File: src/rtl/lfsr_crc.sv
// lfsr_crc: parameterizable CRC generator that advances an LFSR by DATA_WIDTH
// serial steps per accepted word. The next state of every register bit is an
// XOR over the current state and the incoming word. The per-bit XOR masks are
// derived at elaboration time by running the serial recurrence symbolically.
module lfsr_crc #(
    parameter int                    LFSR_WIDTH   = 31,
    parameter logic [LFSR_WIDTH-1:0] LFSR_POLY    = 31'h10000001,
    parameter logic [LFSR_WIDTH-1:0] LFSR_INIT    = {LFSR_WIDTH{1'b1}},
    parameter string                 LFSR_CONFIG  = "FIBONACCI",
    parameter bit                    REVERSE      = 1'b0,
    parameter bit                    INVERT       = 1'b1,
    parameter int                    DATA_WIDTH   = 8,
    parameter int                    OUTPUT_WIDTH = LFSR_WIDTH,
    parameter string                 STYLE        = "AUTO"
) (
    input  logic                    clk,
    input  logic                    rst,
    input  logic [DATA_WIDTH-1:0]   data_in,
    input  logic                    data_in_valid,
    output logic [OUTPUT_WIDTH-1:0] crc_out
);

    localparam int W  = LFSR_WIDTH;
    localparam int DW = DATA_WIDTH;
    localparam int MW = W + DW;   // mask row: bits [W-1:0] state, [MW-1:W] data

    localparam bit GALOIS   = (LFSR_CONFIG == "GALOIS");
    localparam bit USE_LOOP = (STYLE == "LOOP");

    // Reject unsupported configurations while elaborating.
    if (LFSR_CONFIG != "GALOIS" && LFSR_CONFIG != "FIBONACCI") begin : g_bad_config
        $error("lfsr_crc: LFSR_CONFIG must be GALOIS or FIBONACCI");
    end
    if (STYLE != "AUTO" && STYLE != "LOOP" && STYLE != "REDUCTION") begin : g_bad_style
        $error("lfsr_crc: STYLE must be AUTO, LOOP or REDUCTION");
    end
    if (OUTPUT_WIDTH > LFSR_WIDTH || OUTPUT_WIDTH < 1) begin : g_bad_out
        $error("lfsr_crc: OUTPUT_WIDTH must be in 1..LFSR_WIDTH");
    end
    if (LFSR_WIDTH < 2 || LFSR_WIDTH > 64) begin : g_bad_width
        $error("lfsr_crc: LFSR_WIDTH must be in 2..64");
    end
    if (DATA_WIDTH < 1 || DATA_WIDTH > 256) begin : g_bad_data
        $error("lfsr_crc: DATA_WIDTH must be in 1..256");
    end

    typedef logic [MW-1:0]  row_t;
    typedef row_t [W-1:0]   mat_t;

    function automatic logic [W-1:0] bitrev(input logic [W-1:0] v);
        logic [W-1:0] r;
        for (int i = 0; i < W; i++) r[i] = v[W-1-i];
        return r;
    endfunction

    // In the reflected form the taps are mirrored so the register shifts right.
    localparam logic [W-1:0] TAPS = REVERSE ? bitrev(LFSR_POLY) : LFSR_POLY;

    // Symbolic serial simulation: each row tracks which state/data bits are
    // XORed into that register bit after DW steps.
    function automatic mat_t calc_mask();
        mat_t cur;
        mat_t nxt;
        row_t fb;
        row_t din;
        int   d;
        for (int i = 0; i < W; i++) begin
            cur[i]    = '0;
            cur[i][i] = 1'b1;
        end
        for (int k = 0; k < DW; k++) begin
            d         = REVERSE ? k : DW - 1 - k;
            din       = '0;
            din[W+d]  = 1'b1;
            if (GALOIS) begin
                if (REVERSE) begin
                    fb = din ^ cur[0];
                    for (int i = 0; i < W - 1; i++) nxt[i] = cur[i+1] ^ (TAPS[i] ? fb : '0);
                    nxt[W-1] = TAPS[W-1] ? fb : '0;
                end else begin
                    fb = din ^ cur[W-1];
                    nxt[0] = TAPS[0] ? fb : '0;
                    for (int i = 1; i < W; i++) nxt[i] = cur[i-1] ^ (TAPS[i] ? fb : '0);
                end
            end else begin
                fb = din;
                for (int i = 0; i < W; i++) if (TAPS[i]) fb = fb ^ cur[i];
                if (REVERSE) begin
                    for (int i = 0; i < W - 1; i++) nxt[i] = cur[i+1];
                    nxt[W-1] = fb;
                end else begin
                    nxt[0] = fb;
                    for (int i = 1; i < W; i++) nxt[i] = cur[i-1];
                end
            end
            cur = nxt;
        end
        return cur;
    endfunction

    logic [W-1:0] state;
    logic [W-1:0] next_state;
    logic [W-1:0] out_full;

    if (USE_LOOP) begin : g_loop
        logic [W-1:0] s;
        logic         fbb;
        // Direct unroll of the serial recurrence on live values.
        always_comb begin
            s   = state;
            fbb = 1'b0;
            for (int k = 0; k < DW; k++) begin
                if (GALOIS) begin
                    if (REVERSE) begin
                        fbb = s[0] ^ data_in[k];
                        s   = (s >> 1) ^ (fbb ? TAPS : '0);
                    end else begin
                        fbb = s[W-1] ^ data_in[DW-1-k];
                        s   = (s << 1) ^ (fbb ? TAPS : '0);
                    end
                end else begin
                    if (REVERSE) begin
                        fbb = data_in[k] ^ (^(s & TAPS));
                        s   = {fbb, s[W-1:1]};
                    end else begin
                        fbb = data_in[DW-1-k] ^ (^(s & TAPS));
                        s   = {s[W-2:0], fbb};
                    end
                end
            end
            next_state = s;
        end
    end else begin : g_reduction
        localparam mat_t MASK = calc_mask();
        logic [MW-1:0] vec;
        assign vec = {data_in, state};
        for (genvar j = 0; j < W; j++) begin : g_bit
            assign next_state[j] = ^(vec & MASK[j]);
        end
    end

    // State register: async reload of the init value, advance on valid words.
    always_ff @(posedge clk or posedge rst) begin
        if (rst) begin
            state <= LFSR_INIT;
        end else if (data_in_valid) begin
            state <= next_state;
        end
    end

    assign out_full = INVERT ? ~state : state;
    assign crc_out  = out_full[OUTPUT_WIDTH-1:0];

endmodule

File: config.mk
export PLATFORM = asap7
export DESIGN_NAME = lfsr_crc
export DESIGN_NICKNAME = d
export VERILOG_FILES = /design/src/rtl/lfsr_crc.sv
export SDC_FILE = /design/constraint.sdc
export NUM_CORES = 1
export LEC_CHECK = 0
export ABC_AREA = 0
export BUFFER_PORTS_ARGS = -buffer_cell BUFx2_ASAP7_75t_R
export CORE_MARGIN = 1.2
export CORE_UTILIZATION = 45
export CORNER = WC
export CTS_BUF_LIST = BUFx8_ASAP7_75t_R
export DETAILED_ROUTE_END_ITERATION = 10
export PLACE_DENSITY = 0.69
export SYNTH_ARGS = -nofsm -noshare
export SYNTH_HDL_FRONTEND = slang
export SYNTH_SLANG_ARGS = --single-unit
export TNS_END_PERCENT = 100
File: constraint.sdc
# times in ps, capacitances in fF
create_clock -name clk -period 500 [get_ports clk]
set_input_delay 0 -clock clk [delete_from_list [all_inputs] [get_ports clk]]
set_output_delay 0 -clock clk [all_outputs]
set_load 1 [all_outputs]
File: asap7_excerpts/config.mk
# From asap7/config.mk (excerpt)
# A value set with ?= is a default, which the design's own settings replace.
export DONT_USE_CELLS          = *x1p*_ASAP7* *xp*_ASAP7*
export DONT_USE_CELLS          += SDF* ICG*
export MIN_ROUTING_LAYER       ?= M2
export MIN_CLK_ROUTING_LAYER   ?= M4
export MAX_ROUTING_LAYER       ?= M7
File: asap7_excerpts/tech.lef
# From asap7/lef/asap7_tech_1x_201209.lef (excerpt)
LAYER M1
  TYPE ROUTING ;
  DIRECTION VERTICAL ;
  PITCH 0.036 ;
  WIDTH 0.018 ;
END M1
LAYER M2
  TYPE ROUTING ;
  DIRECTION HORIZONTAL ;
  WIDTH 0.018 ;
  PITCH 0.045 0.036 ;
END M2
LAYER M3
  TYPE ROUTING ;
  DIRECTION VERTICAL ;
  PITCH 0.036 ;
  WIDTH 0.018 ;
END M3
LAYER M4
  TYPE ROUTING ;
  DIRECTION HORIZONTAL ;
  PITCH 0.048 ;
  WIDTH 0.024 ;
END M4
LAYER M5
  TYPE ROUTING ;
  DIRECTION VERTICAL ;
  PITCH 0.048 ;
  WIDTH 0.024 ;
END M5
LAYER M6
  TYPE ROUTING ;
  DIRECTION HORIZONTAL ;
  PITCH 0.064 ;
  WIDTH 0.032 ;
END M6
LAYER M7
  TYPE ROUTING ;
  DIRECTION VERTICAL ;
  PITCH 0.064 ;
  WIDTH 0.032 ;
  TYPE ROUTING ;
  DIRECTION VERTICAL ;
END M7
# From asap7/lef/asap7sc7p5t_28_R_1x_220121a.lef (excerpt)
SITE asap7sc7p5t
  CLASS CORE ;
  SIZE 0.054 BY 0.270 ;
END asap7sc7p5t
File: asap7_excerpts/setRC.tcl
# From asap7/setRC.tcl (excerpt)
# Resistance in kohm and capacitance in fF, per um of wire. Final timing uses extracted values instead.
set_layer_rc -layer M2 -resistance 4.62311E-02 -capacitance 1.84542E-01
set_layer_rc -layer M3 -resistance 3.63251E-02 -capacitance 1.53955E-01
set_layer_rc -layer M4 -resistance 2.03083E-02 -capacitance 1.89434E-01
set_layer_rc -layer M5 -resistance 1.93005E-02 -capacitance 1.71593E-01
set_layer_rc -layer M6 -resistance 1.18619E-02 -capacitance 1.76146E-01
set_layer_rc -layer M7 -resistance 1.25311E-02 -capacitance 1.47030E-01
set_wire_rc -signal -resistance 3.23151E-02 -capacitance 1.73323E-01
set_wire_rc -clock -resistance 5.13971E-02 -capacitance 1.44549E-01
File: asap7_excerpts/cells.lib
/* Parts of the Liberty data used for synthesis and timing (excerpt, values as in the source).
   Cells: for some kinds of gate, the type with the most instances after synthesis (run 1). Some
   cells of the worst setup path after synthesis (run 1) are included. Delay tables are given for
   some arcs of that path. Where several tables fit an arc's edges, the slowest sets its delay;
   tables that set no delay on this path are left out. The other tables are samples, cut to their
   first index points. Units and nominal conditions, the same in each file, are given once.
   Everything else is left out. */
/* asap7/lib/NLDM/asap7sc7p5t_OA_RVT_SS_nldm_211120.lib.gz */
library (asap7sc7p5t_OA_RVT_SS_nldm_211120) {
  delay_model : table_lookup;
  capacitive_load_unit (1,ff);
  leakage_power_unit : "1pW";
  time_unit : "1ps";
  voltage_unit : "1V";
  input_threshold_pct_fall : 50;
  input_threshold_pct_rise : 50;
  nom_temperature : 100;
  nom_voltage : 0.63;
  output_threshold_pct_fall : 50;
  output_threshold_pct_rise : 50;
  slew_lower_threshold_pct_fall : 10;
  slew_lower_threshold_pct_rise : 10;
  slew_upper_threshold_pct_fall : 90;
  slew_upper_threshold_pct_rise : 90;
  operating_conditions (PVT_0P63V_100C) {
    process : 1;
    temperature : 100;
    voltage : 0.63;
  }
  lu_table_template (delay_template_7x7_x1) {
    variable_1 : input_net_transition;
    variable_2 : total_output_net_capacitance;
  }
  cell (OA21x2_ASAP7_75t_R) {
    area : 0.10206;
    leakage_power () {
      value : 2495.68;
    }
    pin (Y) {
      direction : output;
      function : "(A1 * B) + (A2 * B)";
      timing () {
        related_pin : "A2";
        timing_sense : positive_unate;
        timing_type : combinational;
        cell_rise (delay_template_7x7_x1) {
          index_1 ("5, 10, 20, 40, 80, 160, 320");
          index_2 ("1.44, 2.88, 5.76, 11.52, 23.04, 46.08, 92.16");
          values ( \
            "29.5848, 35.3592, 45.4641, 64.3641, 101.466, 175.329, 322.85", \
            "31.1378, 36.9426, 47.0642, 66.0335, 103.02, 176.994, 324.393", \
            "34.4244, 40.1702, 50.2731, 69.1992, 106.305, 180.182, 327.698", \
            "40.7443, 46.4653, 56.5357, 75.4078, 112.544, 186.43, 333.962", \
            "50.5105, 56.3339, 66.6191, 85.5884, 122.577, 196.467, 344.012", \
            "64.0367, 69.9439, 80.5234, 99.415, 136.62, 210.302, 357.714", \
            "82.2653, 89.0499, 99.8085, 118.842, 156.047, 230.186, 377.94" \
          );
        }
      }
    }
    pin (A1) {
      direction : input;
      capacitance : 0.513005;
    }
    pin (A2) {
      direction : input;
      capacitance : 0.542924;
    }
    pin (B) {
      direction : input;
      capacitance : 0.531608;
    }
  }
}
/* asap7/lib/NLDM/asap7sc7p5t_SEQ_RVT_SS_nldm_220123.lib */
library (asap7sc7p5t_SEQ_RVT_SS_nldm_220123) {
  power_lut_template (passive_power_template_7x1) {
    variable_1 : input_transition_time;
  }
  cell (DFFASRHQNx1_ASAP7_75t_R) {
    area : 0.37908;
    leakage_power () {
      value : 4004.39;
    }
    pin (QN) {
      direction : output;
      function : "IQN";
    }
    pin (CLK) {
      direction : input;
      capacitance : 0.433982;
      internal_power () {
        when : "(!D * !RESETN * !SETN * !QN)";
        rise_power (passive_power_template_7x1) {
          index_1 ("5, 10");
          values ( \
            "0.212268, 0.210696" \
          );
        }
      }
    }
    pin (D) {
      direction : input;
      capacitance : 0.527811;
    }
    pin (RESETN) {
      direction : input;
      capacitance : 0.704025;
    }
    pin (SETN) {
      direction : input;
      capacitance : 1.02641;
    }
    ff (IQN,IQNN) {
      clear : "!SETN";
      clocked_on : "CLK";
      next_state : "!D";
      preset : "!RESETN";
    }
  }
}
/* asap7/lib/NLDM/asap7sc7p5t_SIMPLE_RVT_SS_nldm_211120.lib.gz */
library (asap7sc7p5t_SIMPLE_RVT_SS_nldm_211120) {
  lu_table_template (delay_template_7x7_x1) {
    variable_1 : input_net_transition;
    variable_2 : total_output_net_capacitance;
  }
  cell (NAND2x1_ASAP7_75t_R) {
    area : 0.08748;
    leakage_power () {
      value : 1019.9;
    }
    pin (Y) {
      direction : output;
      function : "(!A) + (!B)";
    }
    pin (A) {
      direction : input;
      capacitance : 0.924899;
    }
    pin (B) {
      direction : input;
      capacitance : 0.924444;
    }
  }
  cell (XNOR2x2_ASAP7_75t_R) {
    area : 0.16038;
    leakage_power () {
      value : 3279.96;
    }
    pin (Y) {
      direction : output;
      function : "(A * B) + (!A * !B)";
      timing () {
        related_pin : "A";
        timing_sense : negative_unate;
        timing_type : combinational;
        when : "!B";
        cell_rise (delay_template_7x7_x1) {
          index_1 ("5, 10, 20, 40, 80, 160, 320");
          index_2 ("1.44, 2.88, 5.76, 11.52, 23.04, 46.08, 92.16");
          values ( \
            "43.5186, 48.7581, 58.3856, 77.0491, 114.019, 187.816, 335.283", \
            "44.8623, 50.1019, 59.7303, 78.3941, 115.365, 189.161, 336.629", \
            "47.3637, 52.6125, 62.2542, 80.9059, 117.876, 191.675, 339.121", \
            "51.9142, 57.16, 66.8156, 85.4626, 122.457, 196.25, 343.72", \
            "58.4976, 63.6819, 73.3939, 92.0307, 129.006, 202.801, 350.283", \
            "66.9093, 72.1929, 81.8669, 100.535, 137.536, 211.328, 358.795", \
            "77.7018, 83.0555, 92.7222, 111.45, 148.43, 222.225, 370.129" \
          );
        }
      }
    }
    pin (A) {
      direction : input;
      capacitance : 0.902191;
    }
    pin (B) {
      direction : input;
      capacitance : 0.858791;
    }
  }
}
# Word level (Yosys, flattened, before mapping)
# Cells that the tools add are included.
# op_classes
n_bitwise	1
reduce_logical	31
# ops
op	n
$reduce_xor 39->1	31
$not 31->31	1
# word_totals
ff_bits	31
input_bits	11
out_inout_bits	31
word_cells	33

# Logic depth before layout (Yosys ltp)
# Gate-level depths: netlist (run 1).
# logic_depth
ltp_word	1
depth_mapped	6
ltp_nobuf	6

# Least setup slack after synthesis (run 1)
# No wires, ideal clock.
# synth_path
kind	register to register
from	register state[0]
to	register state[0]
setup_time_ps	34.2
arrival_ps	375.0
required_ps	465.8
setup_slack_ps	90.8
path_stages_with_launch	7
n_path_buf	0
period_less_slack_ps	409.2
cell_sequence	DFFASRHQNx1 > XNOR2x1 > XNOR2x2 > XNOR2x1 > XNOR2x1 > XNOR2x1 > OA21x2
# synth_between
elab_chain_cells	1
# synth_rtl
item	line_no	rtl
start: declaration	101	logic [W-1:0] state;
start signal: assignment	147	state <= next_state;
$reduce_xor 39->1	138	assign next_state[j] = ^(vec & MASK[j]);
# No other way between the ends.
# A chain may end at the register's enable or synchronous reset.

# Final worst setup path (run 1)
# layout_path
from	register state[0]
to	register state[2]
# Same word-level chain as after synthesis.

# The excerpt's cells in the synthesized netlist (run 1)
# synth_cells_by_type
cell_type	n	total_area_um2
DFFASRHQNx1	31	11.751
OA21x2	20	2.041
NAND2x1	20	1.750
XNOR2x2	14	2.245
types not in the excerpt (9)	54	5.438
all cells	139	23.226

# Cell delays on the worst setup path before layout (run 1)
# No wires, ideal clock.
# synth_path_start
kind	register to register
launch_clock_arrival_ps	0.0
# synth_arcs
cell_type	pins	edge_in_out	input_transition_ps	load_fF	arc_delay_ps	out_arrival_ps
DFFASRHQNx1	CLK -> QN	rise -> fall	0.0	3.82	108.7	108.7
XNOR2x1	B -> Y	fall -> fall	68.9	2.57	53.8	162.5
XNOR2x2	A -> Y	fall -> rise	42.0	4.00	61.2	223.7
XNOR2x1	A -> Y	rise -> rise	37.6	1.40	40.6	264.3
XNOR2x1	B -> Y	rise -> rise	35.4	2.28	41.9	306.2
XNOR2x1	B -> Y	rise -> rise	45.6	0.54	36.8	343.0
OA21x2	A2 -> Y	rise -> rise	24.0	0.53	32.1	375.0
# synth_path_end
arrival_ps	375.0
required_ps	465.8
setup_slack_ps	90.8

==> results of run 1 <==
[layout make-up]
cell class | count | area share, %
Tap cell | 52 | 5.10
Tie cell | 31 | 4.56
Sequential cell | 31 | 39.5
Clock buffer | 5 | 2.94
Inverter | 11 | 1.71
Multi-Input combinational cell | 89 | 35.1
Timing Repair Buffer | 43 | 10.5
Clock inverter | 3 | 0.588
[layer usage]
| metal | wire length, um | GRT usage [%] | vias to the layer above |
|---|---|---|---|
| M6 | 0 | 0 | 0 |
| M5 | 11 | 1.75 | 0 |
| M2 | 155 | 12.2 | 779 |
| M4 | 34 | 3.27 | 24 |
| M1 | - | - | 526 |
| M7 | 0 | 0 | - |
| M3 | 195 | 11.4 | 68 |
[power by group through the flow]
stage | Clock, W | Combinational, W | Sequential (W)
global placement | 0 | 0.000168 | 0.000112
floorplan | 0 | 0.000131 | 0.000115
finish | 0.0000478 | 0.000168 | 0.000112
CTS | 0.0000485 | 0.000170 | 0.000112
global route | 0.0000506 | 0.000178 | 0.000114
detailed placement | 0 | 0.000170 | 0.000113
[synthesized netlist by cell type (2+ instances only)]
master       number  area (sq um)
DFFASRHQNx1      31          11.8
INVx1            11         0.481
XOR2x2            2         0.321
AOI21x1           8         0.933
NAND2x1          20          1.75
AND2x2            8         0.700
OA21x2           20          2.04
NOR2x1            3         0.262
XNOR2x1          11          1.92
XNOR2x2          14          2.25
AO21x1            3         0.262
BUFx2             7         0.510
[worst min-delay path, stage by stage]
cell     delay [ps]
BUFx2            28
XNOR2x2          41
AO21x1           30
[stage by stage]
stage               setup WS (ps)  power [W]  util, %  instance area (sq um)
finish                       72.9   0.000328     59.5                   29.8
CTS                          71.9   0.000331     59.5                   29.8
global route                 59.6   0.000343     59.5                   29.8
floorplan                    90.8   0.000246        -                   24.5
global placement             83.2   0.000281     57.4                   28.7
detailed placement           72.9   0.000283     57.4                   28.7
[kinds of logic (layout without fill, tap and decap cells)]
group | count (synthesis) | count (layout)
buffers and inverters | 18 | 62
xor gates and xnor gates | 27 | 27
DFF | 31 | 31
other | 1 | 31
and+or+nand+nor | 31 | 31
AOI/OAI and AO/OA | 31 | 31
[path summary, 6_finish.rpt]
path / from / end / slack (ps) / cells past startpoint
min in group asynchronous: rst / state[22]$_DFFE_PP1P_ / 15 / 2
max in group asynchronous: rst / state[21]$_DFFE_PP1P_ / 347 / 3
worst max register to register: state[0]$_DFFE_PP1P_ / state[2]$_DFFE_PP1P_ / 73 / 6
worst min-delay path: data_in[7] / state[7]$_DFFE_PP1P_ / 12 / 3
worst max-delay path: state[0]$_DFFE_PP1P_ / state[2]$_DFFE_PP1P_ / 73 / 6
worst min register to register: state[9]$_DFFE_PP1P_ / state[9]$_DFFE_PP1P_ / 88 / 1
==> impl_metrics.env, run 1 <==
export IMPL_cts_tree="built"
export IMPL_clock_path_buffers=2
export IMPL_crit_path_start_kind="flip-flop"
export IMPL_cts_htree_levels=2
export IMPL_num_rows=26
export IMPL_slew_headroom_pct=27.8
export IMPL_ys_ff_latch=31
export IMPL_internal_power_w=0.000219
export IMPL_worstPathArrival_ps=463
export IMPL_crit_family="XOR/XNOR gates"
export IMPL_ys_types=13
export IMPL_hpwl_um=307
export IMPL_power_frac_seq_pct=34.2
export IMPL_layout_common_cells="43 x BUFx2, 31 x DFFASRHQNx1, 31 x TIEHIx1, 20 x NAND2x1, 20 x OA21x2"
export IMPL_critPathMaxFanout=4
export IMPL_dp_cells=257
export IMPL_cts_resized=0
export IMPL_critical_path_class="reg2reg"
export IMPL_synth_simple_area_share_pct=11.7
export IMPL_drive_above_1_share_pct=45.5
export IMPL_p_leak_nw=262
export IMPL_worstPathRequired_ps=535
export IMPL_pin_count=42
export IMPL_combPwrFrac_pct=51.2
export IMPL_start_util_pct=46.4
export IMPL_ir_worst_vdd_mv=2.82
export IMPL_wirelength_um=398
export IMPL_power_density_nw_per_um2=11000
export IMPL_yosys_warnings=1
export IMPL_areaGrowthSynthToFinish_pct=28.1
export IMPL_power_switching_w=0.000108
export IMPL_rsz0062_at_grt="no"
export IMPL_instances_no_fill=265
export IMPL_multiInputGateArea_sq_um=10.4
export IMPL_synthArstFlopShare_pct=100
export IMPL_grt_pass1_wl_um=663
export IMPL_fin_crit_ps=427
export IMPL_netlist_instances=139
export IMPL_final_period_utilization_pct=85.4
export IMPL_setup_tns_final_ps=0
export IMPL_wire_per_inst_um=1.50
export IMPL_drt_iter0_drc=5
export IMPL_synth_comb_area_leader="XOR/XNOR gates"
export IMPL_routed_via_density=5.27
export IMPL_ys_flop_type="DFFASRHQNx1"
export IMPL_finalSetupViolCount=0
export IMPL_p_sw_share_pct=33.0
export IMPL_synth_compound_area_share_pct=13.9
export IMPL_cts_sinks=31
export IMPL_n_antenna_cell=0
export IMPL_hold_buffers=0
export IMPL_worstMarginPinSlew_ps=231
export IMPL_min_path_type="in2reg"
export IMPL_fillCellCount=267
export IMPL_fmax_mhz=2340
export IMPL_portBuffers=41
export IMPL_outcome="completed"
export IMPL_vias=1397
export IMPL_drv_cap=0
export IMPL_gr_usage_all_layers_pct=5.83
export IMPL_drc_errors=0
export IMPL_hold_ws_ps=12.1
export IMPL_top_regs="state: 31 flops"
export IMPL_crit_slowest_cell="DFFASRHQNx1"
export IMPL_cts_clk_slew_worst_paths_ps=21
export IMPL_synth_fa_ha_area_share_pct=0
export IMPL_hold_viol=0
export IMPL_p_clk_share_pct=14.6
export IMPL_final_common_cell="BUFx2"
export IMPL_clock_skew_ps=2.78
export IMPL_end_kind="flip-flop"
export IMPL_cp_cell_sequence="XNOR2x1 -> XNOR2x2 -> XNOR2x2 -> XNOR2x1 -> NAND2x1 -> OA21x2"
export IMPL_cp_num_buf_inv=0
export IMPL_gp_congestion=0.495
export IMPL_cts_made_buffers=5
export IMPL_grt_max_degree=33
export IMPL_die_y_um=9.58
export IMPL_synth_seq_area_share_pct=50.6
export IMPL_cts_setup_buffers=0
export IMPL_postRouteAntennaNets=0
export IMPL_synth_xor_area_share_pct=19.3
export IMPL_clkLatencyLatePin_ps=66
export IMPL_synth_area_sq_um=23.2
export IMPL_cp_slowest_stage_delay_ps=116
export IMPL_final_max_slew_viol_count=0
export IMPL_firstDrtPassIters=3
export IMPL_largest_register="state"
export IMPL_grt_overflow=0
export IMPL_largest_reg_flops=31
export IMPL_dieArea_sq_um=91.9
export IMPL_core_sq_um=50.0
export IMPL_grt_pass1_vias=1394
export IMPL_seqCellArea_sq_um=11.8
export IMPL_chipWidth_um=9.58
export IMPL_syn_avg_cell_area_sq_um=0.167
export IMPL_cts_root_buffer="BUFx8"
export IMPL_nets=223
No activity file was read; power rests on OpenSTA's default activity.
==> run 2, diff against run 1 <==
--- a/config.mk
+++ b/config.mk
@@ -12,7 +12,7 @@
 export CORNER = WC
 export CTS_BUF_LIST = BUFx8_ASAP7_75t_R
 export DETAILED_ROUTE_END_ITERATION = 10
-export PLACE_DENSITY = 0.69
+export PLACE_DENSITY = 0.7
 export SYNTH_ARGS = -nofsm -noshare
 export SYNTH_HDL_FRONTEND = slang
 export SYNTH_SLANG_ARGS = --single-unit
==> run 2 against run 1 <==
Net effect:
- hold slack worse by 4.9 ps
- power decreased by 0.23%
- cell area down 0.34%
- critical path depth stayed put
- first-iteration DRC count fell by 20%
- register-to-register slack hardly changed
- die area unchanged
- combinational power is essentially flat
- via count rose by 2.2%
- critical endpoint unchanged
- count of clock-buffer cells in the layout did not move
==> impl_metrics.env, run 2 (same netlist as run 1, synthesis figures left out) <==
export IMPL_ir_worst_vdd_mv=3.03
export IMPL_timing_rr_start="state[0]$_DFFE_PP1P_"
export IMPL_power_frac_seq_pct=34.2
export IMPL_fmax_mhz=2340
export IMPL_pin_count=42
export IMPL_busiest_layer="M3"
export IMPL_largest_reg_flops=31
export IMPL_critPathMaxFanout=4
export IMPL_grt_overflow=0
export IMPL_rsz0062_at_grt="no"
export IMPL_gp_congestion=0.506
export IMPL_gr_usage_m3_pct=11.9
export IMPL_n_antenna_cell=0
export IMPL_grt_pass1_vias=1427
export IMPL_end_kind="flip-flop"
export IMPL_cp_cell_sequence="XNOR2x1 -> XNOR2x2 -> XNOR2x2 -> XNOR2x1 -> NAND2x1 -> OA21x2"
export IMPL_crit_path_start_kind="flip-flop"
export IMPL_drc_errors=0
export IMPL_outcome="completed"
export IMPL_rr_endpoint="state[2]$_DFFE_PP1P_"
export IMPL_dieArea_sq_um=91.9
export IMPL_postRouteAntennaNets=0
export IMPL_routed_via_density=5.41
export IMPL_internal_power_w=0.000219
export IMPL_min_path_type="in2async"
export IMPL_setup_tns_final_ps=0
export IMPL_final_max_slew_viol_count=0
export IMPL_hold_buffers=0
export IMPL_p_clk_share_pct=14.2
export IMPL_combPwrFrac_pct=51.6
export IMPL_grt_pass1_wl_um=667
export IMPL_grt_use_m2_pct=11.8
export IMPL_top_regs="state: 31 flops"
export IMPL_cts_made_buffers=5
export IMPL_die_y_um=9.58
export IMPL_drv_cap=0
export IMPL_power_density_nw_per_um2=11000
export IMPL_largest_register="state"
export IMPL_layout_common_cells="42 x BUFx2, 31 x DFFASRHQNx1, 31 x TIEHIx1, 20 x NAND2x1, 20 x OA21x2"
export IMPL_areaGrowthSynthToFinish_pct=27.7
export IMPL_num_rows=26
export IMPL_cts_clk_slew_worst_paths_ps=20
export IMPL_slew_headroom_pct=28.8
export IMPL_nets=222
export IMPL_cts_resized=0
export IMPL_vias=1428
export IMPL_clock_skew_ps=2.59
export IMPL_cts_htree_levels=2
export IMPL_cts_setup_buffers=0
export IMPL_start_util_pct=46.4
export IMPL_p_leak_nw=260
export IMPL_final_area_sq_um=29.7
export IMPL_fin_crit_ps=427
export IMPL_drive_above_1_share_pct=44.3
export IMPL_critical_path_class="reg2reg"
export IMPL_grt_max_degree=34
export IMPL_core_sq_um=50.0
export IMPL_hold_viol=0
export IMPL_final_period_utilization_pct=85.4
export IMPL_firstDrtPassIters=2
export IMPL_worstPathArrival_ps=462
export IMPL_grtUsagem4_pct=2.54
export IMPL_finalSetupViolCount=0
export IMPL_portBuffers=41
export IMPL_final_common_cell="BUFx2"
export IMPL_worstPathRequired_ps=535
export IMPL_cts_root_buffer="BUFx8"
export IMPL_gr_usage_all_layers_pct=5.85
export IMPL_cp_num_buf_inv=0
export IMPL_placed_area_sq_um=28.6
export IMPL_hpwl_um=318
export IMPL_clock_path_buffers=2
export IMPL_cp_slowest_stage_delay_ps=116
export IMPL_worstMarginPinSlew_ps=228
export IMPL_chipWidth_um=9.58
export IMPL_drt_iter0_drc=4
export IMPL_reg2reg_slack_ps=73
export IMPL_clkLatencyLatePin_ps=65
export IMPL_p_sw_share_pct=32.9
export IMPL_cts_tree="built"
export IMPL_power_switching_w=0.000108
export IMPL_cts_sinks=31
export IMPL_crit_slowest_cell="DFFASRHQNx1"
export IMPL_wire_per_inst_um=1.53
export IMPL_wirelength_um=404
export IMPL_r2r_cells=6
export IMPL_crit_family="XOR/XNOR gates"
[run 2: cell type report]
class                           count  area (sq um)
Fill cell                         258          20.4
Sequential cell                    31          11.8
Multi-Input combinational cell     89          10.4
Timing Repair Buffer               42          3.06
Tap cell                           52          1.52
Tie cell                           31          1.36
Clock buffer                        5         0.875
Inverter                           11         0.510
Clock inverter                      3         0.146
[run 2: worst max-delay path by stage]
stage | startpoint | to | slack (ps) | cells past startpoint
final | state[0]$_DFFE_PP1P_ | state[2]$_DFFE_PP1P_ | 73 | 6
after global routing | state[0]$_DFFE_PP1P_ | state[2]$_DFFE_PP1P_ | 59 | 6
after CTS | state[0]$_DFFE_PP1P_ | state[2]$_DFFE_PP1P_ | 72 | 6
after detailed placement | state[0]$_DFFE_PP1P_ | state[2]$_DFFE_PP1P_ | 74 | 6
after global placement | state[0]$_DFFE_PP1P_ | state[2]$_DFFE_PP1P_ | 83 | 6
after floorplan | state[0]$_DFFE_PP1P_ | state[0]$_DFFE_PP1P_ | 91 | 6
[run 2: power groups by stage]
stage | combinational (W) | sequential (W) | clock (W)
floorplan | 0.000131 | 0.000115 | 0
global placement | 0.000169 | 0.000112 | 0
detailed placement | 0.000170 | 0.000113 | 0
CTS | 0.000171 | 0.000112 | 0.0000472
global route | 0.000179 | 0.000114 | 0.0000490
finish | 0.000169 | 0.000112 | 0.0000464
[run 2: metal layers]
layer,part of all wire (%),routed length [um]
M2,36,146
M3,51,206
M4,7.9,32
M5,4.5,18
M6,0,0
M7,0,0
[run 2: metrics by stage]
stage | hold slack, ps | setup slack (ps) | instances | utilization [%] | power [W]
after CTS | 8.79 | 72.4 | 264 | 59.3 | 0.000330
after global routing | 11.5 | 58.6 | 264 | 59.3 | 0.000341
after detailed placement | 80.8 | 74.5 | 256 | 57.2 | 0.000283
after floorplan | 48.1 | 90.8 | 169 | - | 0.000246
final | 7.18 | 72.9 | 264 | 59.3 | 0.000327
after global placement | 78.8 | 83.0 | 256 | 57.2 | 0.000281
==> run 3, diff against run 2 <==
--- a/config.mk
+++ b/config.mk
@@ -13,6 +13,7 @@
 export CTS_BUF_LIST = BUFx8_ASAP7_75t_R
 export DETAILED_ROUTE_END_ITERATION = 10
 export PLACE_DENSITY = 0.7
+export RECOVER_POWER = 25
 export SYNTH_ARGS = -nofsm -noshare
 export SYNTH_HDL_FRONTEND = slang
 export SYNTH_SLANG_ARGS = --single-unit
==> run 3 against run 2 <==
Net effect:
- the run now ends with max-slew violations unresolved
- core utilization about the same
- count of clock-buffer cells in the layout unchanged
- sequential power about the same
- sequential cell count unchanged
- non-clock buffer count unchanged
- sequential share of layout area about the same
- largest power group unchanged
- critical path depth unchanged
==> impl_metrics.env, run 3 (same netlist as run 1, synthesis figures left out) <==
export IMPL_rsz0062_at_grt="no"
export IMPL_dp_cells=256
export IMPL_grt_overflow=0
export IMPL_critical_path_class="reg2reg"
export IMPL_postRouteAntennaNets=0
export IMPL_clock_skew_ps=2.59
export IMPL_chipWidth_um=9.58
export IMPL_cts_resized=0
export IMPL_dieArea_sq_um=91.9
export IMPL_gr_usage_all_layers_pct=5.85
export IMPL_hold_viol=0
export IMPL_crit_family="XOR/XNOR gates"
export IMPL_final_max_slew_viol_count=24
export IMPL_areaGrowthSynthToFinish_pct=27.6
export IMPL_crit_slowest_cell="DFFASRHQNx1"
export IMPL_hold_buffers=0
export IMPL_num_rows=26
export IMPL_pin_count=42
export IMPL_grt_pass1_wl_um=667
export IMPL_cts_made_buffers=5
export IMPL_firstDrtPassIters=2
export IMPL_fin_crit_ps=427
export IMPL_instances_no_fill=264
export IMPL_cts_clk_slew_worst_paths_ps=20
export IMPL_cts_htree_levels=2
export IMPL_wirelength_um=404
export IMPL_drc_errors=0
export IMPL_p_leak_nw=260
export IMPL_core_sq_um=50.0
export IMPL_worstPathRequired_ps=535
export IMPL_cts_root_buffer="BUFx8"
export IMPL_min_path_type="in2reg"
export IMPL_final_util_pct=59.2
export IMPL_cts_tree="built"
export IMPL_drt_iter0_drc=4
export IMPL_largest_register="state"
export IMPL_routed_via_density=5.41
export IMPL_drive_above_1_share_pct=43.9
export IMPL_grt_max_degree=34
export IMPL_ir_worst_vdd_mv=3.03
export IMPL_start_util_pct=46.4
export IMPL_end_kind="flip-flop"
export IMPL_cp_cell_sequence="XNOR2x1 -> XNOR2x2 -> XNOR2x2 -> XNOR2x1 -> NAND2x1 -> OA21x2"
export IMPL_cp_slowest_stage_delay_ps=116
export IMPL_violations="max-slew violations"
export IMPL_gp_congestion=0.506
export IMPL_die_y_um=9.58
export IMPL_final_period_utilization_pct=85.4
export IMPL_clock_path_buffers=2
export IMPL_cp_num_buf_inv=0
export IMPL_largest_reg_flops=31
export IMPL_n_antenna_cell=0
export IMPL_nets=222
export IMPL_worstMarginPinSlew_ps=410
export IMPL_fmax_mhz=2340
export IMPL_final_common_cell="BUFx2"
export IMPL_wire_per_inst_um=1.53
export IMPL_portBuffers=41
export IMPL_crit_path_start_kind="flip-flop"
export IMPL_finalSetupViolCount=0
export IMPL_drv_cap=0
export IMPL_reg2reg_slack_ps=73
export IMPL_vias=1428
export IMPL_worstPathArrival_ps=462
export IMPL_outcome="finished with violations"
export IMPL_grt_pass1_vias=1427
export IMPL_setup_tns_final_ps=0
export IMPL_cts_setup_buffers=0
export IMPL_layout_common_cells="42 x BUFx2, 31 x DFFASRHQNx1, 31 x TIEHIx1, 20 x NAND2x1, 20 x OA21x2"
export IMPL_hpwl_um=318
export IMPL_top_regs="state: 31 flops"
export IMPL_power_density_nw_per_um2=11000
export IMPL_slew_headroom_pct=-28.0
export IMPL_clkLatencyLatePin_ps=65
export IMPL_cts_sinks=31
export IMPL_critPathMaxFanout=4
## run 3: cell types whose count changed in the layout (fill, tap and decap cells not counted)
cell | previous run | this run
INVx2 | 3 | 2
INVx1 | 11 | 12
## run 3: area by class of cell
type | instances | area (sq um)
flip-flops and latches | 31 | 11.8
clock buffers | 5 | 0.875
inverters | 11 | 0.496
well taps | 52 | 1.52
multi-input cells | 89 | 10.4
fillers | 256 | 20.4
tie cells | 31 | 1.36
repair buffers | 42 | 3.06
clock inverters | 3 | 0.146
## run 3: worst paths after layout
| kind | from | endpoint | cells past startpoint |
|---|---|---|---|
| max | state[0]$_DFFE_PP1P_ | state[2]$_DFFE_PP1P_ | 6 |
| min in group asynchronous | rst | state[14]$_DFFE_PP1P_ | 2 |
| max reg2reg | state[0]$_DFFE_PP1P_ | state[2]$_DFFE_PP1P_ | 6 |
| min | data_in[7] | state[7]$_DFFE_PP1P_ | 3 |
| min reg2reg | state[9]$_DFFE_PP1P_ | state[9]$_DFFE_PP1P_ | 1 |
| max in group asynchronous | rst | state[5]$_DFFE_PP1P_ | 3 |
## run 3: per-stage QoR
stage / setup slack (ps) / cell area [sq um] / hold WS [ps] / power (W)
floorplan: 90.8 / 24.5 / 48.1 / 0.000246
global placement: 83.0 / 28.6 / 78.8 / 0.000281
detailed placement: 74.5 / 28.6 / 80.8 / 0.000283
CTS: 72.4 / 29.7 / 8.79 / 0.000330
global route: 58.6 / 29.6 / 11.5 / 0.000342
finish: 72.9 / 29.6 / 11.9 / 0.000327
## run 3: worst register-to-register path, stage delays in order (launching register included)
cell and delay (ps):
DFFASRHQNx1 116, XNOR2x1 57, XNOR2x2 64, XNOR2x2 68
XNOR2x1 35, NAND2x1 17, OA21x2 39
## run 3: power breakdown
group	switching, W	internal (W)
Clock	0.0000189	0.0000275
Sequential	0.0000206	0.0000910
Combinational	0.0000680	0.000101
## run 3: layer usage
| metal | part of all wire [%] | global-route usage, % | vias to the layer above | routed length [um] |
|---|---|---|---|---|
| M4 | 7.9 | 2.54 | 29 | 32 |
| M1 | - | - | 525 | - |
| M7 | 0 | 0 | - | 0 |
| M2 | 36 | 11.8 | 788 | 146 |
| M3 | 51 | 11.9 | 86 | 206 |
| M5 | 4.5 | 2.50 | 0 | 18 |
| M6 | 0 | 0 | 0 | 0 |
